===== src/rtl/spike_count_if.sv =====
// Handshake and result bundle between the classifier and its requester.
// master drives start/spike_in; slave (the classifier) drives the results.
interface spike_count_if #(
  parameter int num_neurons = 4,
  parameter int index_width = 2,
  parameter int count_width = 8
);
  logic                   start;
  logic [num_neurons-1:0] spike_in;
  logic                   busy;
  logic                   result_valid;
  logic [index_width-1:0] winner;
  logic [count_width-1:0] winner_count;
  logic                   no_spike;

  modport master (
    output start, spike_in,
    input  busy, result_valid, winner, winner_count, no_spike
  );

  modport slave (
    input  start, spike_in,
    output busy, result_valid, winner, winner_count, no_spike
  );
endinterface


===== src/rtl/spike_count_classifier.sv =====
// Counts per-neuron spikes over a fixed window, then scans for the most active neuron.
// Macro SPIKE_COUNT_SATURATE_EN: counters saturate instead of wrapping.
module spike_count_classifier #(
  parameter int num_neurons   = 4,
  parameter int index_width   = 2,
  parameter int count_width   = 8,
  parameter int window_cycles = 100
) (
  input logic           i_clk,
  input logic           i_rst,
  spike_count_if.slave  io_bus
);

  localparam int WIN_W = (window_cycles > 1) ? $clog2(window_cycles) : 1;
  localparam logic [WIN_W-1:0]       WIN_LAST = WIN_W'(window_cycles - 1);
  localparam logic [index_width-1:0] IDX_LAST = index_width'(num_neurons - 1);
  localparam logic [index_width-1:0] IDX_ZERO = {index_width{1'b0}};
  localparam logic [count_width-1:0] CNT_ZERO = {count_width{1'b0}};
  localparam logic [count_width-1:0] CNT_MAX  = {count_width{1'b1}};

  typedef enum logic [1:0] {
    S_IDLE  = 2'd0,
    S_COUNT = 2'd1,
    S_SCAN  = 2'd2,
    S_DONE  = 2'd3
  } state_t;

  state_t                 r_state;
  state_t                 w_next;
  logic [count_width-1:0] r_cnt [num_neurons];
  logic [WIN_W-1:0]       r_win;
  logic [index_width-1:0] r_idx;
  logic [index_width-1:0] r_best_idx;
  logic [count_width-1:0] r_best_cnt;
  logic [index_width-1:0] w_best_idx;
  logic [count_width-1:0] w_best_cnt;
  logic [count_width-1:0] w_scan_cnt;
  logic                   r_busy;
  logic                   r_valid;
  logic [index_width-1:0] r_winner;
  logic [count_width-1:0] r_winner_count;
  logic                   r_no_spike;

  function automatic logic [count_width-1:0] bump(input logic [count_width-1:0] c);
`ifdef SPIKE_COUNT_SATURATE_EN
    if (c == CNT_MAX) begin
      bump = c;
    end else begin
      bump = c + count_width'(1);
    end
`else
    bump = c + count_width'(1);
`endif
  endfunction

  // State register.
  always_ff @(posedge i_clk) begin
    if (!i_rst) begin
      r_state <= S_IDLE;
    end else begin
      r_state <= w_next;
    end
  end

  // Next-state logic.
  always_comb begin
    w_next = r_state;
    case (r_state)
      S_IDLE: begin
        if (io_bus.start) w_next = S_COUNT;
        else              w_next = S_IDLE;
      end
      S_COUNT: begin
        if (r_win == WIN_LAST) w_next = S_SCAN;
        else                   w_next = S_COUNT;
      end
      S_SCAN: begin
        if (r_idx == IDX_LAST) w_next = S_DONE;
        else                   w_next = S_SCAN;
      end
      S_DONE:  w_next = S_IDLE;
      default: w_next = S_IDLE;
    endcase
  end

  // Running best: index 0 seeds it, later indices must be strictly greater.
  always_comb begin
    w_scan_cnt = r_cnt[r_idx];
    w_best_idx = r_best_idx;
    w_best_cnt = r_best_cnt;
    if ((r_idx == IDX_ZERO) || (w_scan_cnt > r_best_cnt)) begin
      w_best_idx = r_idx;
      w_best_cnt = w_scan_cnt;
    end else begin
      w_best_idx = r_best_idx;
      w_best_cnt = r_best_cnt;
    end
  end

  // Counters, window timer and scan pointer.
  always_ff @(posedge i_clk) begin
    if (!i_rst) begin
      for (int i = 0; i < num_neurons; i++) r_cnt[i] <= CNT_ZERO;
      r_win      <= {WIN_W{1'b0}};
      r_idx      <= IDX_ZERO;
      r_best_idx <= IDX_ZERO;
      r_best_cnt <= CNT_ZERO;
    end else begin
      case (r_state)
        S_IDLE: begin
          if (io_bus.start) begin
            for (int i = 0; i < num_neurons; i++) r_cnt[i] <= CNT_ZERO;
            r_win <= {WIN_W{1'b0}};
            r_idx <= IDX_ZERO;
          end
        end
        S_COUNT: begin
          for (int i = 0; i < num_neurons; i++) begin
            if (io_bus.spike_in[i]) r_cnt[i] <= bump(r_cnt[i]);
          end
          r_win <= r_win + WIN_W'(1);
        end
        S_SCAN: begin
          r_idx      <= r_idx + index_width'(1);
          r_best_idx <= w_best_idx;
          r_best_cnt <= w_best_cnt;
        end
        default: begin
          r_idx <= IDX_ZERO;
        end
      endcase
    end
  end

  // Registered outputs; results captured on the last scan step so they appear in DONE.
  always_ff @(posedge i_clk) begin
    if (!i_rst) begin
      r_busy         <= 1'b0;
      r_valid        <= 1'b0;
      r_winner       <= IDX_ZERO;
      r_winner_count <= CNT_ZERO;
      r_no_spike     <= 1'b0;
    end else begin
      r_busy  <= (w_next == S_COUNT) || (w_next == S_SCAN);
      r_valid <= (w_next == S_DONE);
      if ((r_state == S_SCAN) && (w_next == S_DONE)) begin
        r_winner       <= w_best_idx;
        r_winner_count <= w_best_cnt;
        r_no_spike     <= (w_best_cnt == CNT_ZERO);
      end
    end
  end

  assign io_bus.busy         = r_busy;
  assign io_bus.result_valid = r_valid;
  assign io_bus.winner       = r_winner;
  assign io_bus.winner_count = r_winner_count;
  assign io_bus.no_spike     = r_no_spike;

endmodule


===== src/flat_wrapper.sv =====
// flat-port wrapper written by rule: the top's interface ports become plain ports
module spike_count_classifier_flat 
#(
  parameter int num_neurons   = 4,
  parameter int index_width   = 2,
  parameter int count_width   = 8,
  parameter int window_cycles = 100
)
  (i_clk, i_rst, io_bus_start, io_bus_spike_in, io_bus_busy, io_bus_result_valid, io_bus_winner, io_bus_winner_count, io_bus_no_spike);
  spike_count_if #(.num_neurons(num_neurons), .index_width(index_width), .count_width(count_width)) io_bus_i ();
  input logic i_clk;
  input logic i_rst;
  input wire logic [$bits(io_bus_i.start)-1:0] io_bus_start;
  input wire logic [$bits(io_bus_i.spike_in)-1:0] io_bus_spike_in;
  output wire logic [$bits(io_bus_i.busy)-1:0] io_bus_busy;
  output wire logic [$bits(io_bus_i.result_valid)-1:0] io_bus_result_valid;
  output wire logic [$bits(io_bus_i.winner)-1:0] io_bus_winner;
  output wire logic [$bits(io_bus_i.winner_count)-1:0] io_bus_winner_count;
  output wire logic [$bits(io_bus_i.no_spike)-1:0] io_bus_no_spike;
  assign io_bus_i.start = io_bus_start;
  assign io_bus_i.spike_in = io_bus_spike_in;
  assign io_bus_busy = io_bus_i.busy;
  assign io_bus_result_valid = io_bus_i.result_valid;
  assign io_bus_winner = io_bus_i.winner;
  assign io_bus_winner_count = io_bus_i.winner_count;
  assign io_bus_no_spike = io_bus_i.no_spike;
  spike_count_classifier #(.num_neurons(num_neurons), .index_width(index_width), .count_width(count_width), .window_cycles(window_cycles)) u_core (.i_clk(i_clk), .i_rst(i_rst), .io_bus(io_bus_i));
endmodule

===== config.mk =====
export PLATFORM = asap7
export DESIGN_NAME = spike_count_classifier_flat
export DESIGN_NICKNAME = d
export VERILOG_FILES = /design/src/rtl/spike_count_if.sv /design/src/rtl/spike_count_classifier.sv /design/src/flat_wrapper.sv
export SDC_FILE = /design/constraint.sdc
export NUM_CORES = 1
export LEC_CHECK = 0
export BUFFER_PORTS_ARGS = -buffer_cell BUFx2_ASAP7_75t_R
export CAP_MARGIN = 20
export CORE_ASPECT_RATIO = 1.75
export CORE_UTILIZATION = 55
export CORNER = TC
export CTS_BUF_LIST = BUFx8_ASAP7_75t_R
export CTS_CLUSTER_SIZE = 28
export DETAILED_ROUTE_END_ITERATION = 8
export MAX_ROUTING_LAYER = M5
export PLACE_DENSITY = 0.82
export SLEW_MARGIN = 10
export SYNTH_ARGS = -nofsm -noshare
export SYNTH_HDL_FRONTEND = slang
export SYNTH_SLANG_ARGS = --single-unit
export TNS_END_PERCENT = 1

===== constraint.sdc =====
# times in ps, capacitances in fF
create_clock -name i_clk -period 410 [get_ports i_clk]
set_input_delay 41 -clock i_clk [delete_from_list [all_inputs] [get_ports i_clk]]
set_output_delay 41 -clock i_clk [all_outputs]
set_load 0.5 [all_outputs]

==> results.md, run 1 <==
- First-pass GRT wire length: 1632 µm
- Wire per inst: roughly 1.7 µm
- Total number of yosys warnings: 1
- Site Rows: ~50
- Number of global-route vias before repair: around 3,800
- Die height: 15.35 µm
- Finished Core Util: ~64%
- Fmax: between 2 and 2.5 GHz
- Clk pin slew, worst setup/hold paths: 16 ps
- Critical path class: reg -> reg
- Hold Crit Endpoint: u_core.r_cnt[0][7]$_SDFFCE_PN0P_
- Failing checks: setup timing
- Vias per cell: 6.570
- Detailed Place HPWL: slightly below 800 µm
- Worst min-delay path class: in -> reg
- Total CTS buffers: 9
- Max_slew headroom: between 50 and 60%
- Register Area: between 15 and 20 µm²
- Largest net degree at the start of global routing: 26
- Worst setup margin: -0.1916 ps
- DR WL M3: a little under 600 µm
- Outcome: finished with violations
- Reg-to-reg slack, setup: -0.2 ps
- Nets: around 510
- CTS H-tree depth: 3
- Later-pin clock latency in the skew report: ~54 ps
- Sequential-to-total area share from yosys stat: a little over a third
- Clock tree buffer depth: 2
- MaxCap Viol Count: 0
- Die ar.: about 150 µm²
- Remaining antenna violation count: 0
- Port Buffers: 19
- Reg2Reg Depth: 12
- Ant diodes: 0
- Hold-critical path depth: 2
- Maximum vdd drop: between 0.002 and 0.0025 V
- Post-synthesis cell count: 449
- Mapped cell area: 55.99 µm²
- Core area: approximately 100 µm²
- RSZ-0062 raised after global routing: yes
- Largest area contributor in the synthesized netlist: DFFHQNx1
- Worst Setup Start Kind: flop
- Critical path capture point type: flop
- Root Buffer: BUFx8
- DR WL M4: 55 µm
- Filler cells: between 500 and 600
- PwrDens: approximately 6900 nW/µm²
- Avg Inst Size Synth: ~0.12 µm²
- IO Count: 20
- Placer Congestion: around 0.63
- CP delay by family, top: compound AO/OA/AOI/OAI gates
- Slowest CP cell: DFFHQNx1
- Minimum clock period: roughly 410 ps
- Period utilization: 100.0%
- Most common cell after layout, fill and taps aside: DFFHQNx1
- RR Endpoint: u_core.io_bus.no_spike$_SDFFE_PN0P_
- HP Start: io_bus_spike_in[0]
- WP buf/inv: 3
- Total power: between 0.0004 and 0.0005 W
- Synth top area share: between 30% and 40%
- Final setup fails: 1
- Worst endpoint data arrival time: 451 ps
- Yosys reg bits: just under 70
- Leak: between 60 and 70 nW
- Commonest cells after routing, fill and taps aside: DFFHQNx1, INVx1, NAND2x1
- Cts hold-fix bufs: 0
- Initial Util: 55.98%
- Crit Path Max Fanout: 14
- Unique masters post-synth: 34
- CP Cell Sequence: BUFx6f > NAND2x1 > OA211x2 > BUFx3 > OAI21x1 > OA211x2 > AO221x1 > AO31x2 > BUFx3 > AO21x1 > AND4x1 > AO32x2
- DR iter-0 viols: 56
- Gr ovfl total: 0
- GRT Util Overall: a little under an eighth
- Final hold vios: 0
- Final WL: 1003 µm
- CP max stage delay: 66 ps
- CTS tree: built
- DRT M2 WL: 325 µm
- Highest metal used: M5
- Initial DRT Pass Iterations: 4
- Mapped Nets: around 460
- Synth area leaders: DFFHQNx1, OA211x2, NAND2x1, AO21x1, INVx1
- Worst slew pin tran: 139.7 ps
- Final slew viol count: 0
- Total number of vias: between 3,000 and 4,000
- Multi-input logic area: 31.61 µm²
- Die W: 9.626 µm
- DR DRC count: 0
- CTS sink count: 68
- Worst-case clock skew: between 3 and 4 ps
- Share of cells above drive strength 1: around two fifths
- P&R area growth vs syn: 14.82%
- Req. time, crit path: around 450 ps
cells by family (layout without fill, tap and decap cells):
| logic type | count (synthesis) | after routing | synth area share, % |
|---|---|---|---|
| flip-flops | 68 | 68 | 35.42 |
| AO/OA/AOI/OAI | 138 | 139 | 27.76 |
| AND/OR/NAND/NOR | 154 | 154 | 25.34 |
| XOR/XNOR | 9 | 9 | 2.578 |
| adder cells (fa/ha/maj) | 1 | 1 | 0.2344 |
| buffers and inverters | 79 | 136 | 8.672 |
power by group:
part	internal (W)	switching (W)
Clock	0.0000808	0.0000780
Combinational	0.0000349	0.0000363
Sequential	0.000206	0.00000460
Total	0.000322	0.000119
worst reg2reg max path: stages (launching register included):
cell and delay, ps:
DFFHQNx1 66, BUFx6f 31, NAND2x1 10, OA211x2 39, BUFx3 23, OAI21x1 11
OA211x2 31, AO221x1 34, AO31x2 42, BUFx3 28, AO21x1 24, AND4x1 31
AO32x2 28
final cells by class:
cell class / count / share of cell area (%)
Multi-Input combinational cell: 303 / 49.17
Sequential cell: 68 / 30.85
Timing Repair Buffer: 60 / 8.188
Tap cell: 98 / 4.445
Inverter: 60 / 4.105
Clock buffer: 9 / 2.450
Clock inverter: 7 / 0.7938
metrics by stage:
stage,std cells,instance area [µm²],hold slack [ps],worst slack [ps],TNS (ps)
floorplan,449,55.99,51.42,-0.3621,-0.3621
global placement,585,61.57,61.00,-2.704,-2.704
detailed placement,585,61.57,60.92,-9.261,-28.53
CTS,603,64.04,18.57,0.9176,0
global route,605,64.28,17.72,-7.101,-23.26
finish,605,64.28,19.74,-0.1916,-0.1916
cell usage after synthesis (all sizes together):
library cell	instances
AND4	5
INV	60
AO211	4
NAND3	3
XNOR2	7
OR3	22
AND3	17
AO31	1
AO32	10
NAND2	44
XOR2	2
OR2	17
AO221	1
AOI21	11
OAI22	3
OAI21	11
DFFHQN	68
OR5	1
OA211	37
AOI221	1
BUF	19
NOR2	11
NOR3	3
MAJ	1
OA21	21
AO21	37
OR4	3
AND2	28
AOI22	1
metal layers:
| metal | vias to the layer above | global-route usage, % |
|---|---|---|
| M5 | 0 | 3.159 |
| M2 | 2136 | 15.44 |
| M6 | 0 | - |
| M4 | 24 | 1.910 |
| M7 | - | - |
| M3 | 163 | 21.61 |
| M1 | 1652 | - |
flip-flops by register name, summed over array words and instances (netlist names), 2 cells and up, named ones only:
signal,cells
u_core.io_bus.winner,2
u_core.r_state,2
u_core.r_cnt,32
u_core.r_idx,2
u_core.r_win,7
u_core.r_best_idx,2
u_core.io_bus.winner_count,8
u_core.r_best_cnt,8
worst max-delay path by stage:
stage | cells past startpoint | endpoint | start
finish | 12 | u_core.io_bus.no_spike$_SDFFE_PN0P_ | flop
global route | 12 | u_core.io_bus.no_spike$_SDFFE_PN0P_ | flop
CTS | 11 | u_core.io_bus.winner_count[2]$_SDFFE_PN0P_ | flop
detailed placement | 12 | u_core.io_bus.no_spike$_SDFFE_PN0P_ | flop
global placement | 11 | u_core.io_bus.no_spike$_SDFFE_PN0P_ | flop
floorplan | 11 | u_core.io_bus.no_spike$_SDFFE_PN0P_ | flop
timing repair:
item / in CTS / in global routing
gates cloned: 1 / 0
setup endpoints to repair: 5 / 5
setup buffers: 1 / 2
gates resized for setup: 0 / 2
Power figures use the tool's default switching activity.
==> run 2, diff against run 1 <==
--- a/config.mk
+++ b/config.mk
@@ -10,7 +10,6 @@
 export CORE_ASPECT_RATIO = 1.75
 export CORE_UTILIZATION = 55
 export CORNER = TC
-export CTS_BUF_LIST = BUFx8_ASAP7_75t_R
 export CTS_CLUSTER_SIZE = 28
 export DETAILED_ROUTE_END_ITERATION = 8
 export MAX_ROUTING_LAYER = M5
==> results.md, run 2 (synthesis gave the netlist of run 1 again) <==
- Die W: a little under 10 µm
- Reg2Reg Depth: 11
- DR iter-0 viols: 65
- Die ar.: between 100 and 150 µm²
- Max reg flops: 32
- HP Start: io_bus_spike_in[0]
- CTS H-tree depth: 3
- Vias per cell: around 6.5
- Total CTS buffers: 9
- Remaining antenna violation count: 0
- Ant diodes: 0
- Die height: 15.35 µm
- Non-filler cells in the finished layout: around 600
- Worst Setup Start Kind: flop
- Worst min-delay path class: in -> reg
- Later-pin clock latency in the skew report: ~64 ps
- Max_slew headroom: a little under three fifths
- Clk pin slew, worst setup/hold paths: between 20 and 25 ps
- Placer Congestion: approximately 0.63
- Initial Util: 55.98%
- MaxCap Viol Count: 0
- Clock tree buffer depth: 2
- Hold Crit Endpoint: u_core.r_cnt[0][7]$_SDFFCE_PN0P_
- CTS sink count: between 60 and 70
- Share of cells above drive strength 1: between 30% and 40%
- Most common cell after layout, fill and taps aside: DFFHQNx1
- Worst setup margin: -4.656 ps
- Final setup fails: 5
- Hold-critical path depth: 2
- Final WL: about 990 µm
- Total number of vias: 3,946
- Critical path capture point type: flop
- PwrDens: between 7000 and 8000 nW/µm²
- P&R area growth vs syn: 15.03%
- Reg-to-reg slack, setup: -5 ps
- RR Endpoint: u_core.io_bus.winner_count[2]$_SDFFE_PN0P_
- Failing checks: setup timing
- Port Buffers: 19
- Root Buffer: BUFx4
- Nets: 508
- Minimum clock period: 414.7 ps
- Largest net degree at the start of global routing: 26
- Maximum vdd drop: between 0.002 and 0.0025 V
- Fmax: 2.412 GHz
- Placed instance count: approximately 590
- Worst-case clock skew: between 4 and 5 ps
- DR DRC count: 0
- Crit Path Max Fanout: 12
- Site Rows: 49
- First-pass GRT wire length: between 1500 and 2000 µm
- Biggest register: u_core.r_cnt
- Worst slew pin tran: between 100 and 150 ps
- Wire per inst: approximately 1.6 µm
- Period utilization: 101.1%
- Commonest cells after routing, fill and taps aside: DFFHQNx1, INVx1, NAND2x1
- Setup TNS: -12.63 ps
- Final hold vios: 0
- Detailed Place HPWL: between 700 and 800 µm
- Final slew viol count: 0
- Gr ovfl total: 0
- Initial DRT Pass Iterations: 4
- RSZ-0062 raised after global routing: yes
- Leak: about 68 nW
- GRT Util Overall: a little under an eighth
- Number of global-route vias before repair: around 3,800
- Worst endpoint data arrival time: approximately 470 ps
- CTS tree: built
- Cts hold-fix bufs: 0
- IO Count: 20
- Critical path class: reg -> reg
- Outcome: finished with violations
- Req. time, crit path: ~470 ps
- Core area: 100.0 µm²
run 2: stage by stage:
stage          area [µm²]  utilization [%]  setup WS (ps)  total power (W)  hold slack, ps
2_1_floorplan       55.99                -        -0.3621        0.0002702           51.42
3_3_place_gp        61.57            61.56         -2.704        0.0002847           61.00
3_5_place_dp        61.57            61.56         -9.261        0.0002856           60.92
4_1_cts             64.25            64.24         -3.153        0.0004607           4.632
5_1_grt             64.40            64.39         -13.17        0.0004713           2.329
6_report            64.40            64.39         -4.656        0.0004607           6.147
run 2: layout make-up:
| type | instances | area [µm²] |
|---|---|---|
| clock buffers | 14 | 2.172 |
| repair buffers | 59 | 5.118 |
| flip-flops and latches | 68 | 19.83 |
| clock inverters | 2 | 0.1895 |
| multi-input cells | 303 | 31.59 |
| fillers | 504 | 35.62 |
| well taps | 98 | 2.858 |
| inverters | 60 | 2.639 |
run 2: worst max-delay path by stage:
stage,startpoint,to,slack (ps),cells past startpoint
finish,flop,u_core.io_bus.winner_count[2]$_SDFFE_PN0P_,-5,11
global placement,flop,u_core.io_bus.no_spike$_SDFFE_PN0P_,-3,11
CTS,flop,u_core.io_bus.winner_count[2]$_SDFFE_PN0P_,-3,11
detailed placement,flop,u_core.io_bus.no_spike$_SDFFE_PN0P_,-9,12
floorplan,flop,u_core.io_bus.no_spike$_SDFFE_PN0P_,-0.4,11
global route,flop,u_core.io_bus.no_spike$_SDFFE_PN0P_,-13,12
run 2: report_power, final:
group	switching, W	internal (W)
Combinational	0.0000361	0.0000347
Sequential	0.00000460	0.000204
Clock	0.0000743	0.000107
run 2: what timing repair did:
action	in CTS	in global routing
endpoints found under the setup margin	5	5
cloned	1	0
setup buffers	1	1
pin swaps	1	0
endpoints found under the hold margin	0	0
gates resized for setup	0	1
run 2: routing by layer:
| layer | vias up | part of all wire, % | wire [µm] | global-route usage [%] |
|---|---|---|---|---|
| M1 | 1650 | - | - | - |
| M3 | 136 | 57 | 564 | 20.66 |
| M4 | 33 | 4.9 | 48 | 2.024 |
| M5 | 0 | 4.6 | 45 | 3.614 |
| M6 | 0 | 0 | 0 | - |
| M7 | - | 0 | 0 | - |
| M2 | 2127 | 33 | 329 | 15.31 |
run 2: worst max-delay path: stages (launching register included):
cell and delay, ps:
DFFHQNx1 68, BUFx6f 30, NAND2x1 9, OA211x2 40, OR3x1 33, OA211x2 41
AO221x1 38, AO31x2 35, BUFx3 28, OR2x2 28, AO21x1 22, OA211x2 35
==> run 3, diff against run 2 <==
--- a/config.mk
+++ b/config.mk
@@ -13,7 +13,7 @@
 export CTS_CLUSTER_SIZE = 28
 export DETAILED_ROUTE_END_ITERATION = 8
 export MAX_ROUTING_LAYER = M5
-export PLACE_DENSITY = 0.82
+export PLACE_DENSITY = 0.8
 export SLEW_MARGIN = 10
 export SYNTH_ARGS = -nofsm -noshare
 export SYNTH_HDL_FRONTEND = slang
==> constraint.sdc (replaced) <==
# times in ps, capacitances in fF
create_clock -name i_clk -period 420 [get_ports i_clk]
set_input_delay 42 -clock i_clk [delete_from_list [all_inputs] [get_ports i_clk]]
set_output_delay 42 -clock i_clk [all_outputs]
set_load 0.5 [all_outputs]
==> results.md, run 3 (synthesis gave the netlist of run 1 again) <==
- Outcome: complete, no violations
- Biggest register: u_core.r_cnt
- Number of global-route vias before repair: around 3,800
- PwrDens: roughly 6600 nW/µm²
- Die W: 9.626 µm
- Die ar.: ~150 µm²
- CP Cell Sequence: BUFx10 > AND2x2 > AO211x2 > AO21x1 > OA211x2 > BUFx3 > NAND2x1 > AO31x2 > BUFx3 > OR2x2 > AOI221x1 > AO32x2
- Reg-to-reg slack, setup: 11 ps
- Period utilization: between 90% and 100%
- Later-pin clock latency in the skew report: 63 ps
- Total CTS buffers: 9
- MaxCap Viol Count: 0
- Final WL: about 1000 µm
- Commonest cells after routing, fill and taps aside: DFFHQNx1, INVx1, NAND2x1
- Highest metal used: M5
- Detailed Place HPWL: 787.4 µm
- Crit Path Max Fanout: 28
- Wire per inst: 1.686 µm
- Worst endpoint data arrival time: roughly 470 ps
- DRT M2 WL: between 300 and 400 µm
- Critical path class: reg -> reg
- Site Rows: between 40 and 50
- Fmax: about 2.4 GHz
- First-pass GRT wire length: 1629 µm
- Port Buffers: 19
- CTS sink count: 68
- Critical path capture point type: flop
- Ant diodes: 0
- Max_slew headroom: between 50% and 60%
- Slowest CP cell: DFFHQNx1
- Clock tree buffer depth: 2
- GRT Util Overall: between 10% and 20%
- Initial Util: 55.98%
- Worst Setup Start Kind: flop
- Initial DRT Pass Iterations: 4
- Minimum clock period: 409.1 ps
- Final setup fails: 0
- RSZ-0062 raised after global routing: no
- Vias per cell: ~6.5
- DR iter-0 viols: between 70 and 80
- Die height: around 15 µm
- Maximum vdd drop: 0.001647 V
- Top cell by count, worst path: BUFx3
- Final slew viol count: 0
- Total power: ~0.00042 W
- Root Buffer: BUFx4
- Max reg flops: 32
- CTS tree: built
- Leak: around 65 nW
- CP max stage delay: between 50 and 60 ps
- DR WL M4: about 43 µm
- DR WL M3: 577 µm
- Cts hold-fix bufs: 0
- Worst-case clock skew: roughly 4.2 ps
- Placer Congestion: ~0.63
- Req. time, crit path: ~480 ps
- Final hold vios: 0
- Remaining antenna violation count: 0
- Non-filler cells in the finished layout: 599
- Gr ovfl total: 0
- Total number of vias: approximately 4,000
- Largest net degree at the start of global routing: 29
- DR DRC count: 0
- CTS H-tree depth: 3
- Clk pin slew, worst setup/hold paths: about 21 ps
- Most common cell after layout, fill and taps aside: DFFHQNx1
- Core area: 100.0 µm²
- Share of cells above drive strength 1: 38.52%
- Placed instance count: just under 600
- Worst min-delay path class: in -> reg
- Nets: around 500
- P&R area growth vs syn: 13.07%
- IO Count: 20
- Worst slew pin tran: around 140 ps
run 3: per-stage QoR:
stage	setup slack (ps)	util (%)	area, µm²	setup TNS [ps]	hold slack, ps
finish	10.88	63.29	63.31	0	8.546
global route	1.036	63.29	63.31	0	5.381
detailed placement	-1.037	61.12	61.13	-1.037	60.73
floorplan	4.996	-	55.99	0	52.42
CTS	1.498	63.22	63.23	0	7.144
global placement	5.875	61.12	61.13	0	60.80
run 3: worst paths after layout:
kind | startpoint | cells past startpoint | to
max | flop | 12 | u_core.io_bus.no_spike$_SDFFE_PN0P_
min | io_bus_spike_in[0] | 2 | u_core.r_cnt[0][7]$_SDFFCE_PN0P_
max reg2reg | flop | 12 | u_core.io_bus.no_spike$_SDFFE_PN0P_
min reg2reg | u_core.r_cnt[3][7]$_SDFFCE_PN0P_ | 1 | u_core.r_cnt[3][7]$_SDFFCE_PN0P_
run 3: routing by layer:
layer,GRT usage [%],vias up
M7,-,-
M6,-,0
M5,3.956,0
M4,2.109,40
M3,20.70,129
M2,15.40,2109
M1,-,1640
run 3: report_power, final:
| part | total, W | leakage, nW | internal, W | switching [W] |
|---|---|---|---|---|
| clock network | 0.000145 | 2.35 | 0.0000767 | 0.0000686 |
| registers | 0.000204 | 14.9 | 0.000199 | 0.00000438 |
| logic | 0.0000686 | 47.8 | 0.0000339 | 0.0000347 |
run 3: worst max-delay path, delay by kind of cell, from the launching register on:
family          cells  cell delay (ps)
compound gates      6              192
buf+inv             3               86
flops               1               54
simple gates        3               70
run 3: final cells by class:
cell class | count | area (µm²)
Timing Repair Buffer | 54 | 4.564
Multi-Input combinational cell | 303 | 31.54
Tap cell | 98 | 2.858
Clock inverter | 2 | 0.1458
Fill cell | 549 | 36.71
Sequential cell | 68 | 19.83
Clock buffer | 14 | 1.720
Inverter | 60 | 2.654
run 3: repair_timing:
item / in CTS / in global routing
endpoints found under the setup margin: 5 / 5
resized for setup: 0 / 2
setup buffers: 0 / 0
cloned: 1 / 0
